[config.mk]
export PLATFORM = asap7
export DESIGN_NAME = button_event_decoder
export DESIGN_NICKNAME = d
export VERILOG_FILES = /design/src/rtl/btn_evt_pkg.sv /design/src/rtl/button_event_decoder_slot.sv /design/src/rtl/button_event_decoder.sv
export SDC_FILE = /design/constraint.sdc
export NUM_CORES = 1
export LEC_CHECK = 0
export BUFFER_PORTS_ARGS = -buffer_cell BUFx2_ASAP7_75t_R
export CAP_MARGIN = 0
export CORE_MARGIN = 2
export CORE_UTILIZATION = 54
export CORNER = BC
export CTS_CLUSTER_DIAMETER = 30
export DETAILED_ROUTE_END_ITERATION = 8
export PLACE_DENSITY = 0.74
export SYNTH_ARGS = -nofsm -noshare
export SYNTH_HDL_FRONTEND = slang
export SYNTH_SLANG_ARGS = --single-unit
[constraint.sdc]
# times in ps, capacitances in fF
create_clock -name clk -period 290 [get_ports clk]
set_clock_uncertainty 15 [all_clocks]
set_input_delay 58 -clock clk [delete_from_list [all_inputs] [get_ports clk]]
set_output_delay 58 -clock clk [all_outputs]
set_load 2 [all_outputs]
[src/rtl/btn_evt_pkg.sv]
// Shared types for the button gesture decoder: FSM state enum and event codes.
// Optional feature macro: BTN_EVT_OVERFLOW_EN (sticky dropped-event flag).
package btn_evt_pkg;

    // Gesture FSM states
    typedef enum logic [2:0] {
        ST_IDLE           = 3'd0,
        ST_PRESSED        = 3'd1,
        ST_LONG_HELD      = 3'd2,
        ST_WAIT_SECOND    = 3'd3,
        ST_SECOND_PRESSED = 3'd4
    } state_e;

    typedef logic [1:0] evt_code_t;

    // Event codes presented on evt_code (3 is reserved)
    localparam evt_code_t EVT_SINGLE = 2'd0;
    localparam evt_code_t EVT_DOUBLE = 2'd1;
    localparam evt_code_t EVT_LONG   = 2'd2;

endpackage

[src/rtl/button_event_decoder_slot.sv]
// btn_evt_slot: single-entry valid/ready holding register for gesture events.
// A new event loads when the slot is empty or is being drained on the same edge;
// otherwise it is dropped. With BTN_EVT_OVERFLOW_EN a sticky flag records drops.
module btn_evt_slot
    import btn_evt_pkg::*;
(
    input  logic      clk,
    input  logic      reset,
    input  logic      emit_i,
    input  evt_code_t code_i,
    input  logic      ready_i,
    output logic      valid_o,
    output evt_code_t code_o
`ifdef BTN_EVT_OVERFLOW_EN
    ,
    output logic      overflow_o
`endif
);

    logic      valid_q, valid_d;
    evt_code_t code_q,  code_d;
    logic      load;
    logic      accept;

    assign accept = valid_q && ready_i;
    assign load   = emit_i && (!valid_q || ready_i);

    // Next slot contents: a reload wins over a plain drain so valid stays high
    always_comb begin
        valid_d = valid_q;
        code_d  = code_q;
        if (load) begin
            valid_d = 1'b1;
            code_d  = code_i;
        end else if (accept) begin
            valid_d = 1'b0;
        end
    end

    // Slot registers
    always_ff @(posedge clk) begin
        if (reset) begin
            valid_q <= 1'b0;
            code_q  <= EVT_SINGLE;
        end else begin
            valid_q <= valid_d;
            code_q  <= code_d;
        end
    end

    assign valid_o = valid_q;
    assign code_o  = code_q;

`ifdef BTN_EVT_OVERFLOW_EN
    logic overflow_q, overflow_d;
    logic drop;

    assign drop = emit_i && valid_q && !ready_i;

    // Overflow is sticky until reset
    always_comb begin
        overflow_d = overflow_q | drop;
    end

    // Overflow register
    always_ff @(posedge clk) begin
        if (reset) overflow_q <= 1'b0;
        else       overflow_q <= overflow_d;
    end

    assign overflow_o = overflow_q;
`endif

endmodule

[src/rtl/button_event_decoder.sv]
// button_event_decoder: classifies a debounced active-low button level into
// SINGLE / DOUBLE / LONG gesture events and hands them out over valid/ready.
// Optional feature macro: BTN_EVT_OVERFLOW_EN adds the sticky evt_overflow port.
module button_event_decoder
    import btn_evt_pkg::*;
#(
    parameter int LONG_CYCLES   = 16,
    parameter int DCLICK_WINDOW = 8,
    parameter int CNT_W         = 8
) (
    input  logic       clk,
    input  logic       reset,
    input  logic       Din,
    input  logic       evt_ready,
    output logic       evt_valid,
    output logic [1:0] evt_code
`ifdef BTN_EVT_OVERFLOW_EN
    ,
    output logic       evt_overflow
`endif
);

    localparam logic [CNT_W-1:0] LONG_LAST = CNT_W'(LONG_CYCLES - 1);
    localparam logic [CNT_W-1:0] WIN_LAST  = CNT_W'(DCLICK_WINDOW - 1);
    localparam logic [CNT_W-1:0] CNT_ONE   = CNT_W'(1);

    state_e           state_q, state_d;
    logic [CNT_W-1:0] cnt_q,   cnt_d;
    logic             din_q;
    logic             press_edge;
    logic             emit;
    evt_code_t        emit_code;

    // din_q resets to "pressed" so a button held through reset cannot fire
    assign press_edge = !Din && din_q;

    // Next-state, counter and event emission; every counting state exits
    // on its terminal compare, so the counter never wraps
    always_comb begin
        state_d   = state_q;
        cnt_d     = cnt_q;
        emit      = 1'b0;
        emit_code = EVT_SINGLE;
        case (state_q)
            ST_IDLE: begin
                if (press_edge) begin
                    state_d = ST_PRESSED;
                    cnt_d   = '0;
                end
            end
            ST_PRESSED: begin
                if (Din) begin
                    state_d = ST_WAIT_SECOND;
                    cnt_d   = '0;
                end else if (cnt_q == LONG_LAST) begin
                    emit      = 1'b1;
                    emit_code = EVT_LONG;
                    state_d   = ST_LONG_HELD;
                end else begin
                    cnt_d = cnt_q + CNT_ONE;
                end
            end
            ST_LONG_HELD: begin
                if (Din) state_d = ST_IDLE;
            end
            ST_WAIT_SECOND: begin
                // A second press beats the window expiring on the same edge
                if (!Din) begin
                    state_d = ST_SECOND_PRESSED;
                end else if (cnt_q == WIN_LAST) begin
                    emit      = 1'b1;
                    emit_code = EVT_SINGLE;
                    state_d   = ST_IDLE;
                end else begin
                    cnt_d = cnt_q + CNT_ONE;
                end
            end
            ST_SECOND_PRESSED: begin
                // Second press length is irrelevant: no LONG from here
                if (Din) begin
                    emit      = 1'b1;
                    emit_code = EVT_DOUBLE;
                    state_d   = ST_IDLE;
                end
            end
            default: state_d = ST_IDLE;
        endcase
    end

    // State, counter and input sample registers
    always_ff @(posedge clk) begin
        if (reset) begin
            state_q <= ST_IDLE;
            cnt_q   <= '0;
            din_q   <= 1'b0;
        end else begin
            state_q <= state_d;
            cnt_q   <= cnt_d;
            din_q   <= Din;
        end
    end

    btn_evt_slot u_slot (
        .clk        (clk),
        .reset      (reset),
        .emit_i     (emit),
        .code_i     (emit_code),
        .ready_i    (evt_ready),
        .valid_o    (evt_valid),
        .code_o     (evt_code)
`ifdef BTN_EVT_OVERFLOW_EN
        ,
        .overflow_o (evt_overflow)
`endif
    );

endmodule

## Word-level counts from Yosys, hierarchy flattened

Cells that the tools add are included.

| word-level totals | value |
|---|---|
| logic and storage cells | 56 |
| flip-flop bits (word level) | 15 |
| output and inout bits | 3 |
| input bits | 4 |

| cells by class | value |
|---|---|
| add/sub/neg operators | 1 |
| muxes and demuxes | 25 |
| reductions and logical operators | 12 |
| equal/unequal tests | 13 |

Operator list:

| kind | count |
|---|---|
| $mux W8 | 5 |
| $pmux W8 S3 | 1 |
| $mux W3 | 6 |
| $pmux W3 S4 | 1 |
| $ne A3 B3 Y1 const B | 3 |
| $add A8 B1 Y8 const B | 1 |
| $eq A8 B3 Y1 const B | 1 |
| $eq A8 B4 Y1 const B | 1 |
| $mux W1 | 8 |
| $eq A3 B2 Y1 const B | 2 |
| $ne A2 B2 Y1 const B | 3 |
| $reduce_and A5 Y1 | 1 |
| $mux W2 | 2 |
| $pmux W2 S2 | 1 |
| $reduce_and A4 Y1 | 1 |
| $eq A3 B1 Y1 const B | 1 |
| $eq A3 B3 Y1 const B | 1 |
| $logic_and A1 B1 Y1 | 3 |
| $logic_not A3 Y1 | 1 |
| $pmux W1 S3 | 1 |
| $reduce_bool A3 Y1 | 1 |
| $logic_not A1 Y1 | 2 |
| $ne A2 B1 Y1 const B | 1 |
| $reduce_bool A2 Y1 | 1 |
| 2 further kinds | 2 |

## Logic depth before layout (Yosys ltp)

Gate-level depths: netlist of the first run.

| logic depth | value |
|---|---|
| depth after elaboration | 6 |
| mapped depth | 7 |
| depth with buffers taken out | 6 |

## Cells and area by module

From an unflattened synthesis of the first run, not the netlist that was laid out.

| second synthesis, totals | value |
|---|---|
| cells, all modules | 123 |
| area, all modules | 14.332 µm² |

By module, submodules not included:

| module | instances | cells an instance | area an instance (µm²) | sequential area each (µm²) |
|---|---|---|---|---|
| button_event_decoder | 1 | 107 | 12.466 | 3.499 |
| btn_evt_slot | 1 | 16 | 1.866 | 0.875 |

## Worst setup path after synthesis of the first run

Ideal clock, no wire load.

| timing | value |
|---|---|
| path kind | input to register |
| from | in Din |
| to | reg cnt_q[7] |
| library setup time | 15.1 ps |
| setup slack | 63.2 ps |
| required time | 259.9 ps |
| cell stages on the path | 7 |
| buffers on the path | 1 |
| arrival | 196.7 ps |
| cell sequence | BUFx4f -> INVx1 -> OR4x2 -> AO21x1 -> NAND2x1 -> AND4x1 -> OA21x2 |

| on the way | value |
|---|---|
| longest elaborated chain between the ends | 4 |

RTL lines:

| item | RTL line | text |
|---|---|---|
| start: declaration | button_event_decoder.sv:13 | `input logic Din,` |
| $logic_not A1 Y1 | -- |  |
| $logic_and A1 B1 Y1 | button_event_decoder.sv:35 | `assign press_edge = !Din && din_q;` |
| $ne A2 B2 Y1 (no source line) | -- |  |
| $reduce_and A5 Y1 (no source line) | -- |  |
| end signal: assignment | button_event_decoder.sv:98 | `cnt_q <= cnt_d;` |
| end: declaration | button_event_decoder.sv:28 | `logic [CNT_W-1:0] cnt_q, cnt_d;` |

Several ways; a longest one is shown, not always the timed one.
A chain may end at the register's enable or synchronous reset.

## Worst setup path in the final report of the first run

| timing | value |
|---|---|
| from | reg cnt_q[0] |
| to | reg cnt_q[7] |

| on the way | value |
|---|---|
| longest elaborated chain between the ends | 4 |

RTL lines:

| item | RTL line | text |
|---|---|---|
| $add A8 B1 Y8 | button_event_decoder.sv:60, button_event_decoder.sv:75 |  |
| $mux W8 (on tied branches) | button_event_decoder.sv:70, button_event_decoder.sv:55 |  |
| $mux W8 (on tied branches) | button_event_decoder.sv:68, button_event_decoder.sv:52 |  |
| $pmux W8 S3 | button_event_decoder.sv:44 | `case (state_q)` |

Several ways; a longest one is shown, not always the timed one. The select of a mux whose other input is x is not followed.

==> summary.md, run 1 <==
| Metric | Value |
|---|---|
| Distinct cell type count of the synthesized netlist | `25` |
| Proportion of power drawn by combinational gates | `0.191` |
| Clock Tree Buf Depth | `2` |
| Post-synthesis to final-layout area growth | `11.46%` |
| Leakage power | `slightly below 9 nW` |
| Post-detailed-route count of antenna-violating nets | `0` |
| Count of warnings emitted by yosys | `1` |
| Share of total power in the clock network | `0.275` |
| Post-synthesis sequential area ratio | `0.3436` |
| Effective utilization at floorplan | `0.5835` |
| XOR/XNOR share of the synthesized area | `0` |
| Kind of path behind the tightest hold check | `in -> reg` |
| Rel. slew slack | `0.7819` |
| Final Max Tran Viols | `0` |
| Syn Std Cell Area | `~13 µm²` |
| Worst Max-Slew Pin Slew | `around 70 ps` |
| CTS tree | `done` |
| Overall Power | `roughly 0.16 mW` |
| Peak Freq | `4241 MHz` |
| Number of register bits inferred by synthesis | `15` |
| Dominant cells by area after synthesis | `DFFHQNx1_ASAP7_75t_R 34%, AO21x1_ASAP7_75t_R 8.9%, INVx1_ASAP7_75t_R 7.6%` |
| Fin worst setup slack | `between 50 and 60 ps` |
| Combined global-route utilization of all metal layers | `0.03582` |
| Pre-CTS setup slack | `~43 ps` |
| # fillers | `~120` |
| Worst hold stages | `2` |
| Via count of the first global-routing pass | `between 800 and 900` |
| Via count | `999` |
| Post-route minimum period | `approximately 240 ps` |
| Total of max-cap violations | `0` |
| CTS hold repair buffers | `0` |
| Quantity of gates resized following cts | `0` |
| DRC | `0` |
| Simple-gate area share of the yosys netlist | `0.2371` |
| Net switching power figure | `between 0.04 and 0.05 mW` |
| Critical path start-end classification | `reg -> reg` |
| Proportion of layout cells with a drive suffix above 1 | `0.3448` |
| Minimum hold slack | `22.36 ps` |
| Pin count of the biggest net entering global routing | `16` |
| Fraction of the mapped netlist area in adder cells | `0` |
| I/O Buffers | `6` |
| Fin Setup TNS | `0 ps` |
| Top-level I/O count | `7` |
| Power density normalized to cell area | `approximately 11000 nW/µm²` |
| Proportion of power drawn by flip-flops and latches | `0.534` |
| Buf+Inv Stages, Crit Path | `0` |
| Post-CTS repair timing setup buffer count | `0` |
| Clock insertion delay at the later pin of the skew report | `31 ps` |
| Dominant combinational cell family by area after synthesis | `compound AO/OA/AOI/OAI gates` |
| Data arrival at the endpoint of the critical path | `about 250 ps` |
| Endpoint type of the worst setup path | `flip-flop` |
| H-Tree Depth | `1` |
| Mapped Nets | `between 100 and 150` |
| Routed len/inst | `around 1.5 µm` |
| Hold Fails Final Rpt | `0` |
| Max incr delay on CP | `about 50 ps` |
| Most instantiated library cell after synthesis | `INVx1_ASAP7_75t_R` |
| Required time at the worst-slack endpoint | `~300 ps` |
| Status | `completed` |
| Detailed placement HPWL | `approximately 160 µm` |
| CTS clock-pin slew for the worst setup and hold paths | `approximately 20 ps` |
| Post-route non-filler standard cell count | `150` |
| Worst Reg2Reg Path Length in Cells | `6` |
| Compound-cell area share of the yosys netlist | `0.3230` |
| RSZ-0062 raised after global routing | `false` |
| Cell Rows | `17` |
| Horizontal die dimension | `8.854 µm` |
| Leading post-synthesis cells by instance count | `22 x INVx1_ASAP7_75t_R, 15 x DFFHQNx1_ASAP7_75t_R, 13 x AO21x1_ASAP7_75t_R` |
| Period utilisation layout | `0.8130` |
| Total Wirelength | `220 µm` |
| Core region area | `21.81 µm²` |
| Element type at the critical path start | `flip-flop` |
| Standard cell with the maximum stage delay on the critical path | `DFFHQNx1_ASAP7_75t_R` |
| Total iterations of the first detailed-routing run | `2` |
| Final setup fails | `0` |
| Worst VDD drop | `0.002762 V` |
| Ordered list of cells on the worst path | `OR4x2, AND5x1, AO21x1, AOI211x1, OA21x2, OA21x2` |
| Sink Count | `15` |
| Share of synthesized flip-flops with an asynchronous set or reset | `0` |
| First-pass GRT wire length | `366 µm` |
| Number of diodes | `0` |
| Number of CTS-inserted buffers | `3` |
| Die height | `8.854 µm` |
| Root buffer selected by CTS | `BUFx2_ASAP7_75t_R` |
| Total die area | `around 78 µm²` |
| # placed instances | `146` |
| Final RePlAce weighted congestion | `approximately 0.5` |
| Synth Flop Type | `DFFHQNx1_ASAP7_75t_R` |
| Final global-route overflow total | `0` |
| Synthesized area divided by synthesized cell count | `0.1168 µm²` |
| Kind of cell adding the most delay to the critical path | `compound AO/OA/AOI/OAI gates` |
| Internal power contribution | `0.1127 mW` |
| Proportion of netlist area held by the largest area contributor | `0.3436` |
| Worst Path Max Fanout | `8` |
| Detail-routed via count per cell | `6.660` |
| Library cell with the largest summed area after synthesis | `DFFHQNx1_ASAP7_75t_R` |
| Detailed Route Iter0 Violations | `12` |
| Levels on crit path | `6` |
| Synthesized instance count | `approximately 110` |
| # nets final | `around 120` |
| Most frequent CP cell | `OA21x2_ASAP7_75t_R` |
| Net Sw Frac | `0.2792` |
## metrics by stage
step	utilization	area (µm²)
floorplan	-	12.73
global placement	0.6370	13.89
detailed placement	0.6370	13.89
global route	0.6504	14.19
CTS	0.6504	14.19
finish	0.6504	14.19
## final timing paths
path | slack, ps | endpoint | startpoint
worst max-delay path | 54 | cnt_q[7] | cnt_q[0]
worst min-delay path | 22 | u_slot.code_o[1] | reset
worst max register to register | 54 | cnt_q[7] | cnt_q[0]
worst min register to register | 31 | u_slot.code_o[1] | u_slot.code_o[1]
## cells in the final DEF, fill, tap and decap left out, drive strengths merged
master,count
INV,22
DFFHQN,15
AO21,13
BUF,10
OA21,7
AOI21,6
OR4,6
OR3,6
AND2,5
AO32,5
AND4,5
OA211,4
OR2,3
AND3,3
AND5,1
NAND2,1
AOI211,1
OAI22,1
OAI21,1
NOR2,1
## worst reg2reg max path, stage by stage (launching register included)
cell and delay, ps:
DFFHQNx1_ASAP7_75t_R 50, OR4x2_ASAP7_75t_R 45, AND5x1_ASAP7_75t_R 28, AO21x1_ASAP7_75t_R 18, AOI211x1_ASAP7_75t_R 30, OA21x2_ASAP7_75t_R 27
OA21x2_ASAP7_75t_R 15
## layout make-up
cell class              count  area [µm²]  share of cell area
multi-input cells          69       7.130              0.5026
flip-flops and latches     15       4.374              0.3083
well taps                  34      0.9914             0.06989
inverters                  22      0.9623             0.06783
repair buffers              6      0.4374             0.03083
clock buffers               4      0.2916             0.02056
## flip-flops by register name, indices dropped and copies added (netlist names)
| signal | count |
|---|---|
| u_slot.valid_o | 1 |
| u_slot.code_o | 2 |
| din_q | 1 |
| state_q | 3 |
| cnt_q | 8 |
## power by group through the flow
| stage | clock [mW] | combinational [mW] | sequential (mW) |
|---|---|---|---|
| finish | 0.0430 | 0.0299 | 0.0835 |
| global route | 0.0464 | 0.0309 | 0.0835 |
| CTS | 0.0441 | 0.0297 | 0.0834 |
| detailed placement | 0 | 0.0295 | 0.0865 |
| global placement | 0 | 0.0293 | 0.0865 |
| floorplan | 0 | 0.0268 | 0.0861 |
## routing by layer
layer,up-vias,GRT usage,routed length (µm)
M1,403,-,-
M2,544,0.07696,88
M3,45,0.07120,105
M4,7,0.01363,23
M5,0,0.01115,3
M6,0,0,0
M7,-,0,0
## kinds of logic (layout without fill, tap and decap cells)
logic type / after synthesis / count (layout)
DFF: 15 / 15
and+or+nand+nor: 31 / 31
AOI/OAI and AO/OA: 38 / 38
buffers and inverters: 25 / 32
No activity file was read; power rests on OpenSTA's default activity.
==> run 2: changes to the inputs <==
--- a/config.mk
+++ b/config.mk
@@ -8,11 +8,11 @@
 export BUFFER_PORTS_ARGS = -buffer_cell BUFx2_ASAP7_75t_R
 export CAP_MARGIN = 0
 export CORE_MARGIN = 2
-export CORE_UTILIZATION = 54
+export CORE_UTILIZATION = 52
 export CORNER = BC
 export CTS_CLUSTER_DIAMETER = 30
 export DETAILED_ROUTE_END_ITERATION = 8
-export PLACE_DENSITY = 0.74
+export PLACE_DENSITY = 0.75
 export SYNTH_ARGS = -nofsm -noshare
 export SYNTH_HDL_FRONTEND = slang
 export SYNTH_SLANG_ARGS = --single-unit
==> constraint.sdc (replaced) <==
# times in ps, capacitances in fF
create_clock -name clk -period 200 [get_ports clk]
set_clock_uncertainty 15 [all_clocks]
set_input_delay 40 -clock clk [delete_from_list [all_inputs] [get_ports clk]]
set_output_delay 40 -clock clk [all_outputs]
set_load 2 [all_outputs]
==> summary.md, run 2 (same netlist as run 1, synthesis figures left out) <==
| Metric | Value |
|---|---|
| Status | `finished with violations (was completed)` |
| Failing checks | `setup timing` |
| Total Wirelength | `254 µm (was 220 µm)` |
| Proportion of power drawn by flip-flops and latches | `0.487 (was 0.534)` |
| Proportion of layout cells with a drive suffix above 1 | `0.4779 (was 0.3448)` |
| Die height | `8.947 µm (was 8.854 µm)` |
| Final Instance Area | `16.45 µm² (was 14.19 µm²)` |
| Final global-route overflow total | `0 (unchanged)` |
| Final Max Tran Viols | `0 (unchanged)` |
| Minimum hold slack | `4.197 ps (was 22.36 ps)` |
| First-pass GRT wire length | `428 µm (was 366 µm)` |
| Clock insertion delay at the later pin of the skew report | `32 ps (was 31 ps)` |
| Post-detailed-route count of antenna-violating nets | `0 (unchanged)` |
| Detailed Route Iter0 Violations | `10 (was 12)` |
| Most used cells in the layout excluding fill and tap cells | `20 x INVx1_ASAP7_75t_R, 16 x BUFx3_ASAP7_75t_R, 14 x DFFHQNx1_ASAP7_75t_R (was 22 x INVx1_ASAP7_75t_R, 15 x DFFHQNx1_ASAP7_75t_R, 13 x AO21x1_ASAP7_75t_R)` |
| H-Tree Depth | `1 (unchanged)` |
| Max incr delay on CP | `46 ps (was 50 ps)` |
| Combined global-route utilization of all metal layers | `0.04136 (was 0.03582)` |
| Horizontal die dimension | `8.947 µm (was 8.854 µm)` |
| Internal power contribution | `0.1763 mW (was 0.1127 mW)` |
| RSZ-0062 raised after global routing | `true (was false)` |
| Power density normalized to cell area | `14900 nW/µm² (was 11020 nW/µm²)` |
| Top-level I/O count | `7 (unchanged)` |
| Register with the highest flop count | `cnt_q (unchanged)` |
| Standard cell with the maximum stage delay on the critical path | `DFFHQNx1_ASAP7_75t_R (unchanged)` |
| Detailed placement HPWL | `192.1 µm (was 164.6 µm)` |
| Total iterations of the first detailed-routing run | `2 (unchanged)` |
| Pre-CTS setup slack | `-14.36 ps (was 43.33 ps)` |
| Hold Fails Final Rpt | `0 (unchanged)` |
| Clock Tree Buf Depth | `2 (unchanged)` |
| # nets final | `141 (was 121)` |
| Proportion of power drawn by combinational gates | `0.254 (was 0.191)` |
| Kind of cell adding the most delay to the critical path | `compound AO/OA/AOI/OAI gates (unchanged)` |
| CTS tree | `done (unchanged)` |
| Sink Count | `15 (unchanged)` |
| Max reg flops | `8 (unchanged)` |
| Most frequent CP cell | `AO21x1_ASAP7_75t_R (was OA21x2_ASAP7_75t_R)` |
| Leakage power | `12.24 nW (was 8.940 nW)` |
| Most common library cell in the layout ignoring fill and taps | `INVx1_ASAP7_75t_R (unchanged)` |
| CTS hold repair buffers | `0 (unchanged)` |
| Via count | `1043 (was 999)` |
| Fin worst setup slack | `-3.999 ps (was 54.22 ps)` |
| GRT M4 Usage | `0.01809 (was 0.01363)` |
| Data arrival at the endpoint of the critical path | `214 ps (was 246 ps)` |
| # fillers | `122 (was 118)` |
| Effective utilization at floorplan | `0.5706 (was 0.5835)` |
| Kind of path behind the tightest hold check | `in -> reg (unchanged)` |
| Cell Rows | `17 (unchanged)` |
| Final RePlAce weighted congestion | `0.5300 (was 0.4985)` |
| Net Sw Frac | `0.2805 (was 0.2792)` |
| Post-route minimum period | `204.0 ps (was 235.8 ps)` |
| Critical path start-end classification | `reg -> reg (unchanged)` |
| Fraction of M3 tracks used by global routing | `0.09027 (was 0.07120)` |
| Most utilized layer in the global route result | `M3 (was M2)` |
| Core region area | `22.31 µm² (was 21.81 µm²)` |
| Number of CTS-inserted buffers | `3 (unchanged)` |
| Rel. slew slack | `0.7900 (was 0.7819)` |
| Total die area | `80.05 µm² (was 78.39 µm²)` |
| Worst Max-Slew Pin Slew | `67.21 ps (was 69.81 ps)` |
| Number of diodes | `0 (unchanged)` |
| I/O Buffers | `6 (unchanged)` |
| CTS clock-pin slew for the worst setup and hold paths | `20 ps (about the same)` |
| Total of max-cap violations | `0 (unchanged)` |
| Element type at the critical path start | `flip-flop (unchanged)` |
| Root buffer selected by CTS | `BUFx2_ASAP7_75t_R (unchanged)` |
| Endpoint type of the worst setup path | `flip-flop (unchanged)` |
| Required time at the worst-slack endpoint | `210 ps (was 300 ps)` |
| Period utilisation layout | `1.020 (was 0.8130)` |
| Detail-routed via count per cell | `6.135 (was 6.660)` |
| Post-synthesis to final-layout area growth | `29.21% (was 11.46%)` |
| DRC | `0 (unchanged)` |
| Ordered list of cells on the worst path | `OR4x2, AND5x2, AO21x1, AOI211x1, BUFx6f, AO21x1, AO32x2 (was OR4x2, AND5x1, AO21x1, AOI211x1, OA21x2, OA21x2)` |
| Post-layout utilization of the core | `0.7373 (was 0.6504)` |
| Final setup fails | `7 (was 0)` |
| Net switching power figure | `0.06874 mW (was 0.04366 mW)` |
| Via count of the first global-routing pass | `1011 (was 899)` |
| Peak Freq | `4902 MHz (was 4241 MHz)` |
| Worst Path Max Fanout | `8 (unchanged)` |
| Worst VDD drop | `0.006510 V (was 0.002762 V)` |
| Pin count of the biggest net entering global routing | `16 (unchanged)` |
| Global-route track usage on M2 | `0.08195 (was 0.07696)` |
| Share of total power in the clock network | `0.260 (was 0.275)` |
| Placed instance area | `15.83 µm² (was 13.89 µm²)` |
| Routed len/inst | `1.494 µm (was 1.467 µm)` |
| Buf+Inv Stages, Crit Path | `1 (was 0)` |
## run 2: changes by cell type in the layout (fill, tap and decap cells not counted), sizes merged
cell,previous run,this run
BUF,10,30
## run 2: metal layers
layer	up-vias	wire length (µm)
M7	-	0
M6	0	0
M5	0	5
M4	7	16
M3	38	136
M2	555	95
M1	443	-
## run 2: per-stage QoR
step | setup TNS, ps | total power [mW] | std cells
final | -18.32 | 0.2451 | 170
after CTS | -21.80 | 0.2453 | 170
after floorplan | -119.6 | 0.1653 | 109
after global routing | -45.83 | 0.2526 | 170
after global placement | -96.07 | 0.1796 | 164
after detailed placement | -113.3 | 0.1806 | 164
## run 2: worst paths after layout
path                    start               end  slack (ps)  cells after the start
max reg2reg          cnt_q[1]          cnt_q[5]          -4                      7
min                     reset  u_slot.code_o[1]           4                      2
min reg2reg  u_slot.code_o[1]  u_slot.code_o[1]          31                      2
max                  cnt_q[1]          cnt_q[5]          -4                      7
## run 2: repair_timing
action | CTS | global route
setup buffers | 2 | 0
endpoints found under the setup margin | 9 | 8
resized for setup | 4 | 0
endpoints found under the hold margin | 0 | 0
pin swaps | 6 | 4
## run 2: layout make-up
type | instances | area (µm²) | share of cell area
multi-input cells | 69 | 7.363 | 0.4477
flip-flops and latches | 15 | 4.389 | 0.2668
repair buffers | 26 | 2.420 | 0.1472
inverters | 22 | 0.9914 | 0.06028
well taps | 34 | 0.9914 | 0.06028
clock buffers | 4 | 0.2916 | 0.01773
## run 2: worst register-to-register path: stages, from the launching register on
cell                  delay (ps)
DFFHQNx1_ASAP7_75t_R          46
OR4x2_ASAP7_75t_R             37
AND5x2_ASAP7_75t_R            20
AO21x1_ASAP7_75t_R            18
AOI211x1_ASAP7_75t_R          12
BUFx6f_ASAP7_75t_R            17
AO21x1_ASAP7_75t_R            12
AO32x2_ASAP7_75t_R            20
## run 2: power by group through the flow
stage / registers, mW / clock network, mW / logic (mW)
3_5_place_dp: 0.124 / 0 / 0.0570
3_3_place_gp: 0.124 / 0 / 0.0560
2_1_floorplan: 0.125 / 0 / 0.0401
6_report: 0.119 / 0.0637 / 0.0621
5_1_grt: 0.119 / 0.0690 / 0.0643
4_1_cts: 0.119 / 0.0644 / 0.0616
